--- src/rtl/fpio_pace_ctrl.sv ---
// Paced byte sequencer between the fpio host FIFOs and the external pin interface.
// TX drains the host FIFO with a programmable inter-byte gap; RX pushes bytes and tracks overruns.
module fpio_pace_ctrl #(
  parameter int unsigned FIFO_BITS  = 8,
  parameter int unsigned DATA_WIDTH = 8,
  parameter int unsigned DIV_WIDTH  = 32
) (
  input  logic                  clk,
  input  logic                  rst,
  input  logic                  en,
  input  logic [DIV_WIDTH-1:0]  divisor,
  input  logic [FIFO_BITS:0]    irq_thresh,
  input  logic                  irq_clr,
  input  logic [FIFO_BITS:0]    tx_count,
  input  logic [DATA_WIDTH-1:0] tx_data,
  output logic                  tx_pop,
  output logic [DATA_WIDTH-1:0] ext_data_o,
  output logic                  ext_valid_o,
  input  logic                  ext_ready_i,
  input  logic                  rx_valid_i,
  input  logic [DATA_WIDTH-1:0] rx_data_i,
  input  logic [FIFO_BITS:0]    rx_free,
  input  logic [FIFO_BITS:0]    rx_count,
  output logic                  rx_push,
  output logic [DATA_WIDTH-1:0] rx_wdata,
  output logic [15:0]           ovr_cnt,
  output logic                  busy,
  output logic                  irq
);

  localparam int unsigned OVR_W = 16;

  localparam logic [2:0] S_IDLE    = 3'd0;
  localparam logic [2:0] S_POP     = 3'd1;
  localparam logic [2:0] S_WAIT    = 3'd2;
  localparam logic [2:0] S_PRESENT = 3'd3;
  localparam logic [2:0] S_GAP     = 3'd4;

  logic [2:0]            state_q, state_d;
  logic [DIV_WIDTH-1:0]  gap_q, gap_d;
  logic [DATA_WIDTH-1:0] ext_data_q, ext_data_d;
  logic                  tx_pop_q, tx_pop_d;
  logic                  ext_valid_q, ext_valid_d;
  logic                  busy_q, busy_d;
  logic                  sticky_q, sticky_d;
  logic [OVR_W-1:0]      ovr_cnt_q, ovr_cnt_d;
  logic                  irq_q, irq_d;
  logic                  ovr_event;

  // TX sequencing; strobes are registered from the next state so they line up with it
  always_comb begin
    state_d    = state_q;
    gap_d      = gap_q;
    ext_data_d = ext_data_q;
    case (state_q)
      S_IDLE:    if (en && (tx_count != '0)) state_d = S_POP;
      S_POP:     state_d = S_WAIT;
      S_WAIT: begin
        ext_data_d = tx_data;
        state_d    = S_PRESENT;
      end
      S_PRESENT: begin
        if (ext_ready_i) begin
          if (divisor != '0) begin
            gap_d   = divisor - DIV_WIDTH'(1);
            state_d = S_GAP;
          end else begin
            state_d = S_IDLE;
          end
        end
      end
      S_GAP: begin
        if (gap_q == '0) state_d = S_IDLE;
        else             gap_d   = gap_q - DIV_WIDTH'(1);
      end
      default:   state_d = S_IDLE;
    endcase
    tx_pop_d    = (state_d == S_POP);
    ext_valid_d = (state_d == S_PRESENT);
    busy_d      = (state_d != S_IDLE);
  end

  // RX overrun tracking and interrupt level; a new overrun wins over irq_clr
  always_comb begin
    ovr_event = rx_valid_i && (rx_free == '0);
    sticky_d  = sticky_q;
    if (irq_clr)   sticky_d = 1'b0;
    if (ovr_event) sticky_d = 1'b1;
    ovr_cnt_d = ovr_cnt_q;
    if (ovr_event && (ovr_cnt_q != {OVR_W{1'b1}})) ovr_cnt_d = ovr_cnt_q + OVR_W'(1);
    irq_d = sticky_d || ((irq_thresh != '0) && (rx_count >= irq_thresh));
  end

  always_ff @(posedge clk) begin
    if (rst) begin
      state_q     <= S_IDLE;
      gap_q       <= '0;
      ext_data_q  <= '0;
      tx_pop_q    <= 1'b0;
      ext_valid_q <= 1'b0;
      busy_q      <= 1'b0;
      sticky_q    <= 1'b0;
      ovr_cnt_q   <= '0;
      irq_q       <= 1'b0;
    end else begin
      state_q     <= state_d;
      gap_q       <= gap_d;
      ext_data_q  <= ext_data_d;
      tx_pop_q    <= tx_pop_d;
      ext_valid_q <= ext_valid_d;
      busy_q      <= busy_d;
      sticky_q    <= sticky_d;
      ovr_cnt_q   <= ovr_cnt_d;
      irq_q       <= irq_d;
    end
  end

  assign tx_pop      = tx_pop_q;
  assign ext_data_o  = ext_data_q;
  assign ext_valid_o = ext_valid_q;
  assign busy        = busy_q;
  assign ovr_cnt     = ovr_cnt_q;
  assign irq         = irq_q;
  assign rx_push     = rx_valid_i && (rx_free != '0);
  assign rx_wdata    = rx_data_i;

endmodule

--- config.mk ---
export PLATFORM = asap7
export DESIGN_NAME = fpio_pace_ctrl
export DESIGN_NICKNAME = d
export VERILOG_FILES = /design/src/rtl/fpio_pace_ctrl.sv
export SDC_FILE = /design/constraint.sdc
export NUM_CORES = 1
export LEC_CHECK = 0
export BUFFER_PORTS_ARGS = -buffer_cell BUFx2_ASAP7_75t_R
export CAP_MARGIN = 20
export CELL_PAD_IN_SITES_DETAIL_PLACEMENT = 0
export CELL_PAD_IN_SITES_GLOBAL_PLACEMENT = 1
export CORE_UTILIZATION = 38
export CORNER = TC
export DETAILED_ROUTE_END_ITERATION = 10
export HOLD_SLACK_MARGIN = 12.0
export MAX_ROUTING_LAYER = M5
export PLACE_DENSITY_LB_ADDON = 0.1
export SYNTH_ARGS = -nofsm -noshare
export SYNTH_HDL_FRONTEND = slang
export SYNTH_SLANG_ARGS = --single-unit
export TNS_END_PERCENT = 100
--- constraint.sdc ---
# times in ps, capacitances in fF
create_clock -name clk -period 310 [get_ports clk]
set_clock_uncertainty 20 [all_clocks]
set_input_delay 31 -clock clk [delete_from_list [all_inputs] [get_ports clk]]
set_output_delay 31 -clock clk [all_outputs]
set_load 0.5 [all_outputs]
# == Word-level counts from Yosys, hierarchy flattened ==
# Index checks and enable logic that the tools add are counted.
# totals
ff_bits,64
in_bits,90
# classes
n_eq_ne,10
mux,11
n_reduce_logical,16
magnitude_cmp,1
add_sub_neg,3
# ops
op,count
2-to-1 mux 32 bit,3
one-hot mux 32 bit (2 select lines),1
subtractor 32 x 1 -> 32 bit (second input constant),2
zero test 32 bit,1
nonzero test 32 bit,1
nonzero test 9 bit,3
adder 16 x 1 -> 16 bit (second input constant),1
inequality test 16 bit (second input constant),1
one-hot mux 3 bit (5 select lines),1
2-to-1 mux 3 bit,4
equality test 3 x 2 -> 1 bit (second input constant),3
>= comparator 9 bit,1
zero test 9 bit,1
equality test 3 x 1 -> 1 bit (second input constant),2
inequality test 2 bit (second input constant),3
logical AND 1 bit,5
AND reduction 4 bit,1
equality test 3 bit (second input constant),1
zero test 3 bit,1
nonzero test 3 bit,1
2-to-1 mux 1 bit,2
nonzero test 2 bit,1
logical OR 1 bit,1

# == Logic depth before layout (Yosys ltp) ==
# Gate-level depths: netlist of the first run.
# logic_depth
ltp_word,5
mapped_depth,9
ltp_nobuf,7

# == Least setup slack after synthesis of the first run ==
# OpenSTA, ideal clock, no wires.
# synth_path
path_kind,reg-to-reg
from,reg state_q[2]
to,reg gap_q[26]
required_time_ps,269.6
path_stages_with_launch,10
path_slack_ps,-39.9
arrival_time_ps,309.6
setup_ps,20.4
cell_sequence,DFFHQNx1 INVx2 BUFx3 BUFx4f AND4x1 OA211x2 AND5x1 NAND2x1 OA211x2 AOI211x1
# synth_via
elab_chain_cells,3
# synth_lines
item,line,text
start: declaration,39,"logic [2:0] state_q, state_d;"
start signal: assignment,106,state_q <= state_d;
equality test 3 bit or equality test 3 x 2 -> 1 bit (tied branches),55,case (state_q)
inequality test 2 bit (no line) or nonzero test 2 bit (tied branches),--,
AND reduction 4 bit (no line),--,
end signal: assignment,107,gap_q <= gap_d;
end: declaration,40,"logic [DIV_WIDTH-1:0] gap_q, gap_d;"
# Parallel ways exist; a longest one is shown, timed or not.
# A chain may end at the register's enable or synchronous reset.

# == Worst setup path in the final report of the first run ==
# layout_path
from,reg state_q[0]
to,reg gap_q[23]
# The elaborated chain is that of the path after synthesis.

==> results of run 1 <==
==> per-stage QoR <==
step	std cells	hold WS, ps	instance area, um^2	power [mW]	utilization
floorplan	553	22.6	67.4	0.397	-
global route	942	12.4	96.5	0.727	0.565
detailed placement	847	42.0	86.7	0.461	0.508
finish	942	14.9	96.5	0.706	0.565
global placement	847	41.7	86.7	0.460	0.508
CTS	933	12.1	95.3	0.702	0.558
==> registers in the layout, indices dropped and copies added, names as in the netlist <==
name	cells
busy	1
state_q	3
tx_pop	1
irq	1
ext_valid_o	1
ext_data_o	8
gap_q	32
sticky_q	1
ovr_cnt	16
==> synth_stat cells, drive strengths merged (4+ instances only) <==
cell / number / area share
AO221: 4 / 0.0088
AND4: 20 / 0.031
AOI221: 4 / 0.012
AOI21: 12 / 0.021
AO22: 5 / 0.010
OAI21: 10 / 0.018
NAND3: 5 / 0.012
OR3: 31 / 0.041
XNOR2: 11 / 0.027
AND2: 20 / 0.027
OA211: 27 / 0.047
NOR2: 22 / 0.029
BUF: 37 / 0.046
NOR3: 4 / 0.0097
OR4: 19 / 0.029
OA21: 27 / 0.042
DFFHQN: 64 / 0.28
AO21: 40 / 0.053
INV: 59 / 0.039
OR2: 17 / 0.022
AND3: 32 / 0.046
NAND2: 49 / 0.066
AOI211: 15 / 0.040
==> power by group through the flow <==
stage	Clock (mW)	Sequential [mW]	Combinational, mW
2_1_floorplan	0	0.283	0.114
5_1_grt	0.234	0.273	0.221
6_report	0.222	0.272	0.212
4_1_cts	0.225	0.272	0.206
3_5_place_dp	0	0.282	0.179
3_3_place_gp	0	0.282	0.178
==> logic make-up (layout without fill, tap and decap cells) <==
kind of cell             Yosys count  after routing  share of synthesized area
flip-flops                        64             64                      0.281
AO/OA/AOI/OAI                    154            154                      0.274
AND/OR/NAND/NOR                  225            226                      0.327
adder cells (fa/ha/maj)            2              2                    0.00395
buffers and inverters             96            388                     0.0854
XOR/XNOR                          12             12                     0.0292
==> worst min-delay path: cells and delay by family <==
| family | cells | cell delay (ps) |
|---|---|---|
| simple gates | 1 | 8 |
| buf+inv | 1 | 15 |
| compound gates | 2 | 38 |
| xor+xnor | 1 | 22 |
==> final cells by class <==
class,instances,share of cell area
Multi-Input combinational cell,394,0.449
Inverter,59,0.0271
Clock buffer,14,0.0203
Tap cell,96,0.0290
Sequential cell,64,0.193
Clock inverter,2,0.00181
Timing Repair Buffer,313,0.279
==> worst min-delay path by stage <==
stage	startpoint	end	cells after the start
floorplan	ext_ready_i	ext_valid_o$_SDFF_PP0_	2
global placement	gap_q[27]$_SDFFE_PP0P_	gap_q[27]$_SDFFE_PP0P_	1
detailed placement	rx_data_i[4]	rx_wdata[4]	0
CTS	divisor[5]	gap_q[5]$_SDFFE_PP0P_	5
global route	divisor[5]	gap_q[5]$_SDFFE_PP0P_	5
finish	divisor[5]	gap_q[5]$_SDFFE_PP0P_	5
==> repair_timing <==
action	4_1_cts	5_1_grt
gates resized for setup	24	6
hold endpoints to repair	42	2
hold buffers	48	2
setup endpoints to repair	40	53
setup buffers	20	9
gates cloned	2	0
pin swaps	38	30
==> routing by layer <==
metal  part of all wire  vias up  track usage  routed length (um)
M4                0.085      102       0.0222                 155
M6                    0        0            -                   0
M5                0.049        0       0.0386                  90
M7                    0        -            -                   0
M1                    -     2541            -                   -
M2                 0.41     3324        0.227                 742
M3                 0.46      353        0.185                 831
==> flow_summary_export.csv, run 1 <==
group,metric,value,unit
global_route,groute.usage.overall,0.126,
critical_path,critical-path-top-cell-by-count,"NAND2x2_ASAP7_75t_R",
die,row_count,48,
die,top_level_ports,127,
run,max-cap-violations,0,
drt,count_of_vias_placed_by_the_detailed_router,6320,
global_route,grt-ovfl-total,0,
power,portion_of_total_power_attributed_to_sequential_cells,0.385,
critical_path,critPathTopFamily,"simple AND/OR/NAND/NOR gates",
clocking,cts_max_level,3,
cells_and_area,area.growth.synth_to_final,45.3,%
drt,drtAntennaViolNets,0,
critical_path,reg2reg_path_depth,9,
power,pwr-share-clk,0.315,
outcome,violations_in_the_final_reports,"negative setup slack",
critical_path,worst_r2r_startpoint,"state_q[0]$_SDFF_PP0_",
power,max-vdd-ir-drop,2690,uV
timing,max_slew_margin,0.746,
global_route,global_route_wire_length_before_repair,2.89,mm
synth,postSynthAreaPerCell,0.120,um^2
critical_path,critical_path.cell_chain,"BUFx3 > NAND2x2 > OR4x2 > AOI22x1 > AND3x4 > BUFx6f > NAND2x2 > OA211x2 > AOI211x1",
power,cellPowerDensity,7320,mW/mm^2
drt,postRouteWirelength,1.82,mm
timing,finalWorstPathRequiredPeriod,347,ps
cells_and_area,seq_area,18.7,um^2
timing,finalHoldViolCount,0,
clocking,clock_tree.root_cell,"BUFx4_ASAP7_75t_R",
cells_and_area,layout.nets,931,
clocking,clockBufferDepth,2,
drt,detail_route.iter0.violations,92,
timing,tns,-854,ps
drt,detailedRoute.firstPassIterationCount,4,
synth,synthFlopType,"DFFHQNx1_ASAP7_75t_R",
cells_and_area,post_route_cells_drive_above_1_share,0.554,
power,cellLeakagePower,105,nW
die,core_region_area,171,um^2
critical_path,setup.worst_path.end,"gap_q[23]$_SDFFE_PP0P_",
critical_path,cp_num_cells,9,
cells_and_area,diodes,0,
power,power.switching_fraction,0.284,
drt,avgRoutedWirePerCell,1.93,um
drt,route.detailed.vias_per_inst,6.71,
drt,drc,0,
synth,async_reset_ff_frac,0,
clocking,cts_tree,"done",
timing,worst_slew_pin_slew,81.2,ps
timing,post-route-worst-setup-slack,-37.1,ps
power,p_switching,0.201,mW
hold_path,hp-class,"primary input to flip-flop",
synth,synth_fp_nets,643,
synth,yosys_register_bits,64,
cells_and_area,most-common-layout-cells,"BUFx2_ASAP7_75t_R (161), BUFx3_ASAP7_75t_R (120), DFFHQNx1_ASAP7_75t_R (64)",
critical_path,crit_path_end_kind,"flip-flop",
placement,finalWeightedCongestion,0.600,
timing,rsz0062_at_grt,"true",
synth,synth.yosys.seq_area_share,0.281,
critical_path,timing.critical_path.from_type,"flip-flop",
timing,setup_viol_count_final,40,
clocking,clkSinkCount,64,
critical_path,worstPathArrival,376,ps
timing,maxClockFrequency,2.88,GHz
critical_path,worst-path-buf-inv,2,
cells_and_area,final_common_cell,"BUFx2_ASAP7_75t_R",
clocking,cts.clk_slew.worst_paths,22,ps
cells_and_area,area_occupied_by_multi_input_gates,43.3,um^2
synth,synthesis.instances,553,
die,die_h,15.2,um
power,pwr-share-comb,0.300,
critical_path,cp_slowest_stage_delay,67,ps
power,intPower,0.505,mW
synth,yosysWarningCount,1,
die,initial_utilization,0.389,
die,die-area,232,um^2
critical_path,worst-setup-path-type,"flip-flop to flip-flop",
critical_path,crit_path_max_fanout,7,
critical_path,r2r_end,"gap_q[23]$_SDFFE_PP0P_",
critical_path,worst_path_max_delay_cell,"DFFHQNx1_ASAP7_75t_R",
timing,slew_violations,0,
synth,syn-cell-area,66.4,um^2
timing,final_min_period_over_clock_period,1.12,
critical_path,cp.required,338,ps
die,die_w,15.2,um
placement,detailedPlace.worstSlack,-39.8,ps
outcome,outcome,"complete, but fails checks",
critical_path,timing.reg2reg.setup_slack,-37,ps
global_route,grt_max_degree,21,
clocking,tritoncts.num_buffers,9,
clocking,worst_skew_pair_latency,64,ps
placement,dp_hpwl,1.39,mm
synth,synthDistinctLibCells,45,
cells_and_area,final.fill_count,963,
critical_path,startpoint,"state_q[0]$_SDFF_PP0_",
placement,number_of_port_buffers,110,
global_route,grt_pass1_vias,6134,
Power figures use the tool's default switching activity.
==> run 2, diff against run 1 <==
--- a/config.mk
+++ b/config.mk
@@ -14,7 +14,7 @@
 export DETAILED_ROUTE_END_ITERATION = 10
 export HOLD_SLACK_MARGIN = 12.0
 export MAX_ROUTING_LAYER = M5
-export PLACE_DENSITY_LB_ADDON = 0.1
+export PLACE_DENSITY = 0.82
 export SYNTH_ARGS = -nofsm -noshare
 export SYNTH_HDL_FRONTEND = slang
 export SYNTH_SLANG_ARGS = --single-unit
==> run 2 against run 1 <==
Against the previous run:
- routed wire length fell by 0.27%
- sequential share of layout area rose by 0.31 points
- clock power is 21% lower
- the run still ends with negative setup slack unresolved
- first-iteration DRC count up 25%
- critical path depth did not move
- combinational power fell by 2%
- largest power group unchanged
- count of clock-buffer cells in the layout shrank 1
==> flow_summary_export.csv, run 2 (synthesis results as in run 1) <==
group,metric,value,unit
global_route,grt_max_degree,17,
critical_path,worstPathArrival,376,ps
drt,drc,0,
outcome,outcome,"complete, but fails checks",
timing,finalWorstPathRequiredPeriod,346,ps
cells_and_area,final_common_cell,"BUFx2_ASAP7_75t_R",
drt,detail_route.iter0.violations,115,
global_route,use_m2,0.215,
die,top_level_ports,127,
cells_and_area,fin_util,0.556,
critical_path,startpoint,"state_q[2]$_SDFF_PP0_",
timing,final_min_period_over_clock_period,1.12,
clocking,tritoncts.num_buffers,9,
die,initial_utilization,0.389,
global_route,groute.usage.overall,0.127,
drt,avgRoutedWirePerCell,1.94,um
critical_path,setup.worst_path.end,"gap_q[21]$_SDFFE_PP0P_",
cells_and_area,post_route_cells_drive_above_1_share,0.548,
clocking,cts_max_level,3,
placement,finalWeightedCongestion,0.652,
placement,detailedPlace.worstSlack,-43.1,ps
timing,finalHoldWorstSlack,14.0,ps
drt,drtAntennaViolNets,0,
cells_and_area,area.growth.synth_to_final,43.1,%
power,power,0.655,mW
power,max-vdd-ir-drop,2200,uV
timing,worst_slew_pin_slew,97.4,ps
cells_and_area,diodes,0,
die,row_count,48,
cells_and_area,largest_register_ff_count,32,
cells_and_area,most-common-layout-cells,"BUFx2_ASAP7_75t_R (161), BUFx3_ASAP7_75t_R (120), DFFHQNx1_ASAP7_75t_R (63)",
run,max-cap-violations,0,
hold_path,hold_start,"divisor[21]",
global_route,global_route.peak_usage_layer,"M2",
critical_path,worst-setup-path-type,"flip-flop to flip-flop",
drt,postRouteWirelength,1.82,mm
global_route,m4_usage,0.0249,
clocking,clockBufferDepth,2,
critical_path,timing.reg2reg.setup_slack,-36,ps
die,die-area,232,um^2
drt,wl_m2,688,um
global_route,grt-ovfl-total,0,
placement,number_of_port_buffers,110,
die,die_w,15.2,um
global_route,grt_util_m3,0.193,
critical_path,crit_path_end_kind,"flip-flop",
global_route,global_route_wire_length_before_repair,2.90,mm
timing,post-route-worst-setup-slack,-35.9,ps
cells_and_area,layout.nets,925,
critical_path,cp.required,340,ps
drt,count_of_vias_placed_by_the_detailed_router,6284,
drt,detailedRoute.firstPassIterationCount,4,
timing,max_slew_margin,0.696,
critical_path,reg2reg_path_depth,9,
timing,maxClockFrequency,2.89,GHz
timing,rsz0062_at_grt,"true",
timing,setup_viol_count_final,43,
power,cellLeakagePower,102,nW
die,core_region_area,171,um^2
clocking,cts.clk_slew.worst_paths,23,ps
critical_path,crit_path_max_fanout,8,
drt,m4RoutedLength,170,um
placement,dp_hpwl,1.38,mm
critical_path,timing.critical_path.from_type,"flip-flop",
drt,route.detailed.vias_per_inst,6.72,
outcome,violations_in_the_final_reports,"negative setup slack",
timing,slew_violations,0,
clocking,clkSinkCount,64,
global_route,grt_pass1_vias,6230,
clocking,worst_skew_pair_latency,65,ps
critical_path,worst_r2r_startpoint,"state_q[2]$_SDFF_PP0_",
drt,m3_routed_length,862,um
die,die_h,15.2,um
clocking,cts_tree,"done",
clocking,clock_tree.root_cell,"BUFx4_ASAP7_75t_R",
power,cellPowerDensity,6890,mW/mm^2
timing,finalHoldViolCount,0,
critical_path,r2r_end,"gap_q[21]$_SDFFE_PP0P_",
hold_path,hp-class,"primary input to flip-flop",
cells_and_area,largest-register,"gap_q",
-- run 2: changes by cell type in the layout (fill, tap and decap cells not counted), sizes merged --
cell	before	now
BUF	327	320
-- run 2: how the worst min path moves through the flow --
stage | to | slack (ps) | cells after the start
5_1_grt | gap_q[13]$_SDFFE_PP0P_ | 13 | 5
3_5_place_dp | gap_q[26]$_SDFFE_PP0P_ | 41 | 2
4_1_cts | gap_q[21]$_SDFFE_PP0P_ | 12 | 5
6_report | gap_q[21]$_SDFFE_PP0P_ | 14 | 5
3_3_place_gp | gap_q[26]$_SDFFE_PP0P_ | 40 | 2
2_1_floorplan | ext_valid_o$_SDFF_PP0_ | 23 | 2
-- run 2: per-stage QoR --
stage	std cells	area (um^2)	setup TNS, ps
5_1_grt	935	95.0	-1222
3_3_place_gp	845	86.1	-1093
4_1_cts	929	94.2	-905
6_report	935	95.0	-965
3_5_place_dp	845	86.1	-1166
2_1_floorplan	553	67.4	-740
-- run 2: final cells by class --
type                    instances  area, um^2
clock buffers                  13        1.43
clock inverters                 2       0.146
fillers                       914        75.8
inverters                      59        2.61
multi-input cells             394        43.2
flip-flops and latches         64        18.7
well taps                      96        2.80
repair buffers                307        26.2
-- run 2: critical path: stages (launching register included) --
cell and delay, ps:
DFFHQNx1_ASAP7_75t_R 75, INVx3_ASAP7_75t_R 27, BUFx6f_ASAP7_75t_R 26, AO21x2_ASAP7_75t_R 28, AOI22x1_ASAP7_75t_R 25, AND3x4_ASAP7_75t_R 40, BUFx6f_ASAP7_75t_R 24, NAND2x2_ASAP7_75t_R 10
OA211x2_ASAP7_75t_R 36, AOI211x1_ASAP7_75t_R 15
-- run 2: power by group --
part,internal [mW],switching (mW)
Sequential,0.263,0.0100
Clock,0.0829,0.0924
Combinational,0.116,0.0907
-- run 2: what timing repair did --
action | CTS | global route
pin swaps | 41 | 22
hold buffers | 49 | 0
endpoints found under the hold margin | 32 | 0
setup buffers | 16 | 7
gates cloned | 4 | 0
endpoints found under the setup margin | 46 | 48
resized for setup | 31 | 5
-- run 2: metal layers --
metal  vias to the layer above  part of all wire
M7                           -                 0
M1                        2529                 -
M2                        3269              0.38
M5                           0             0.051
M4                         105             0.094
M6                           0                 0
M3                         381              0.47
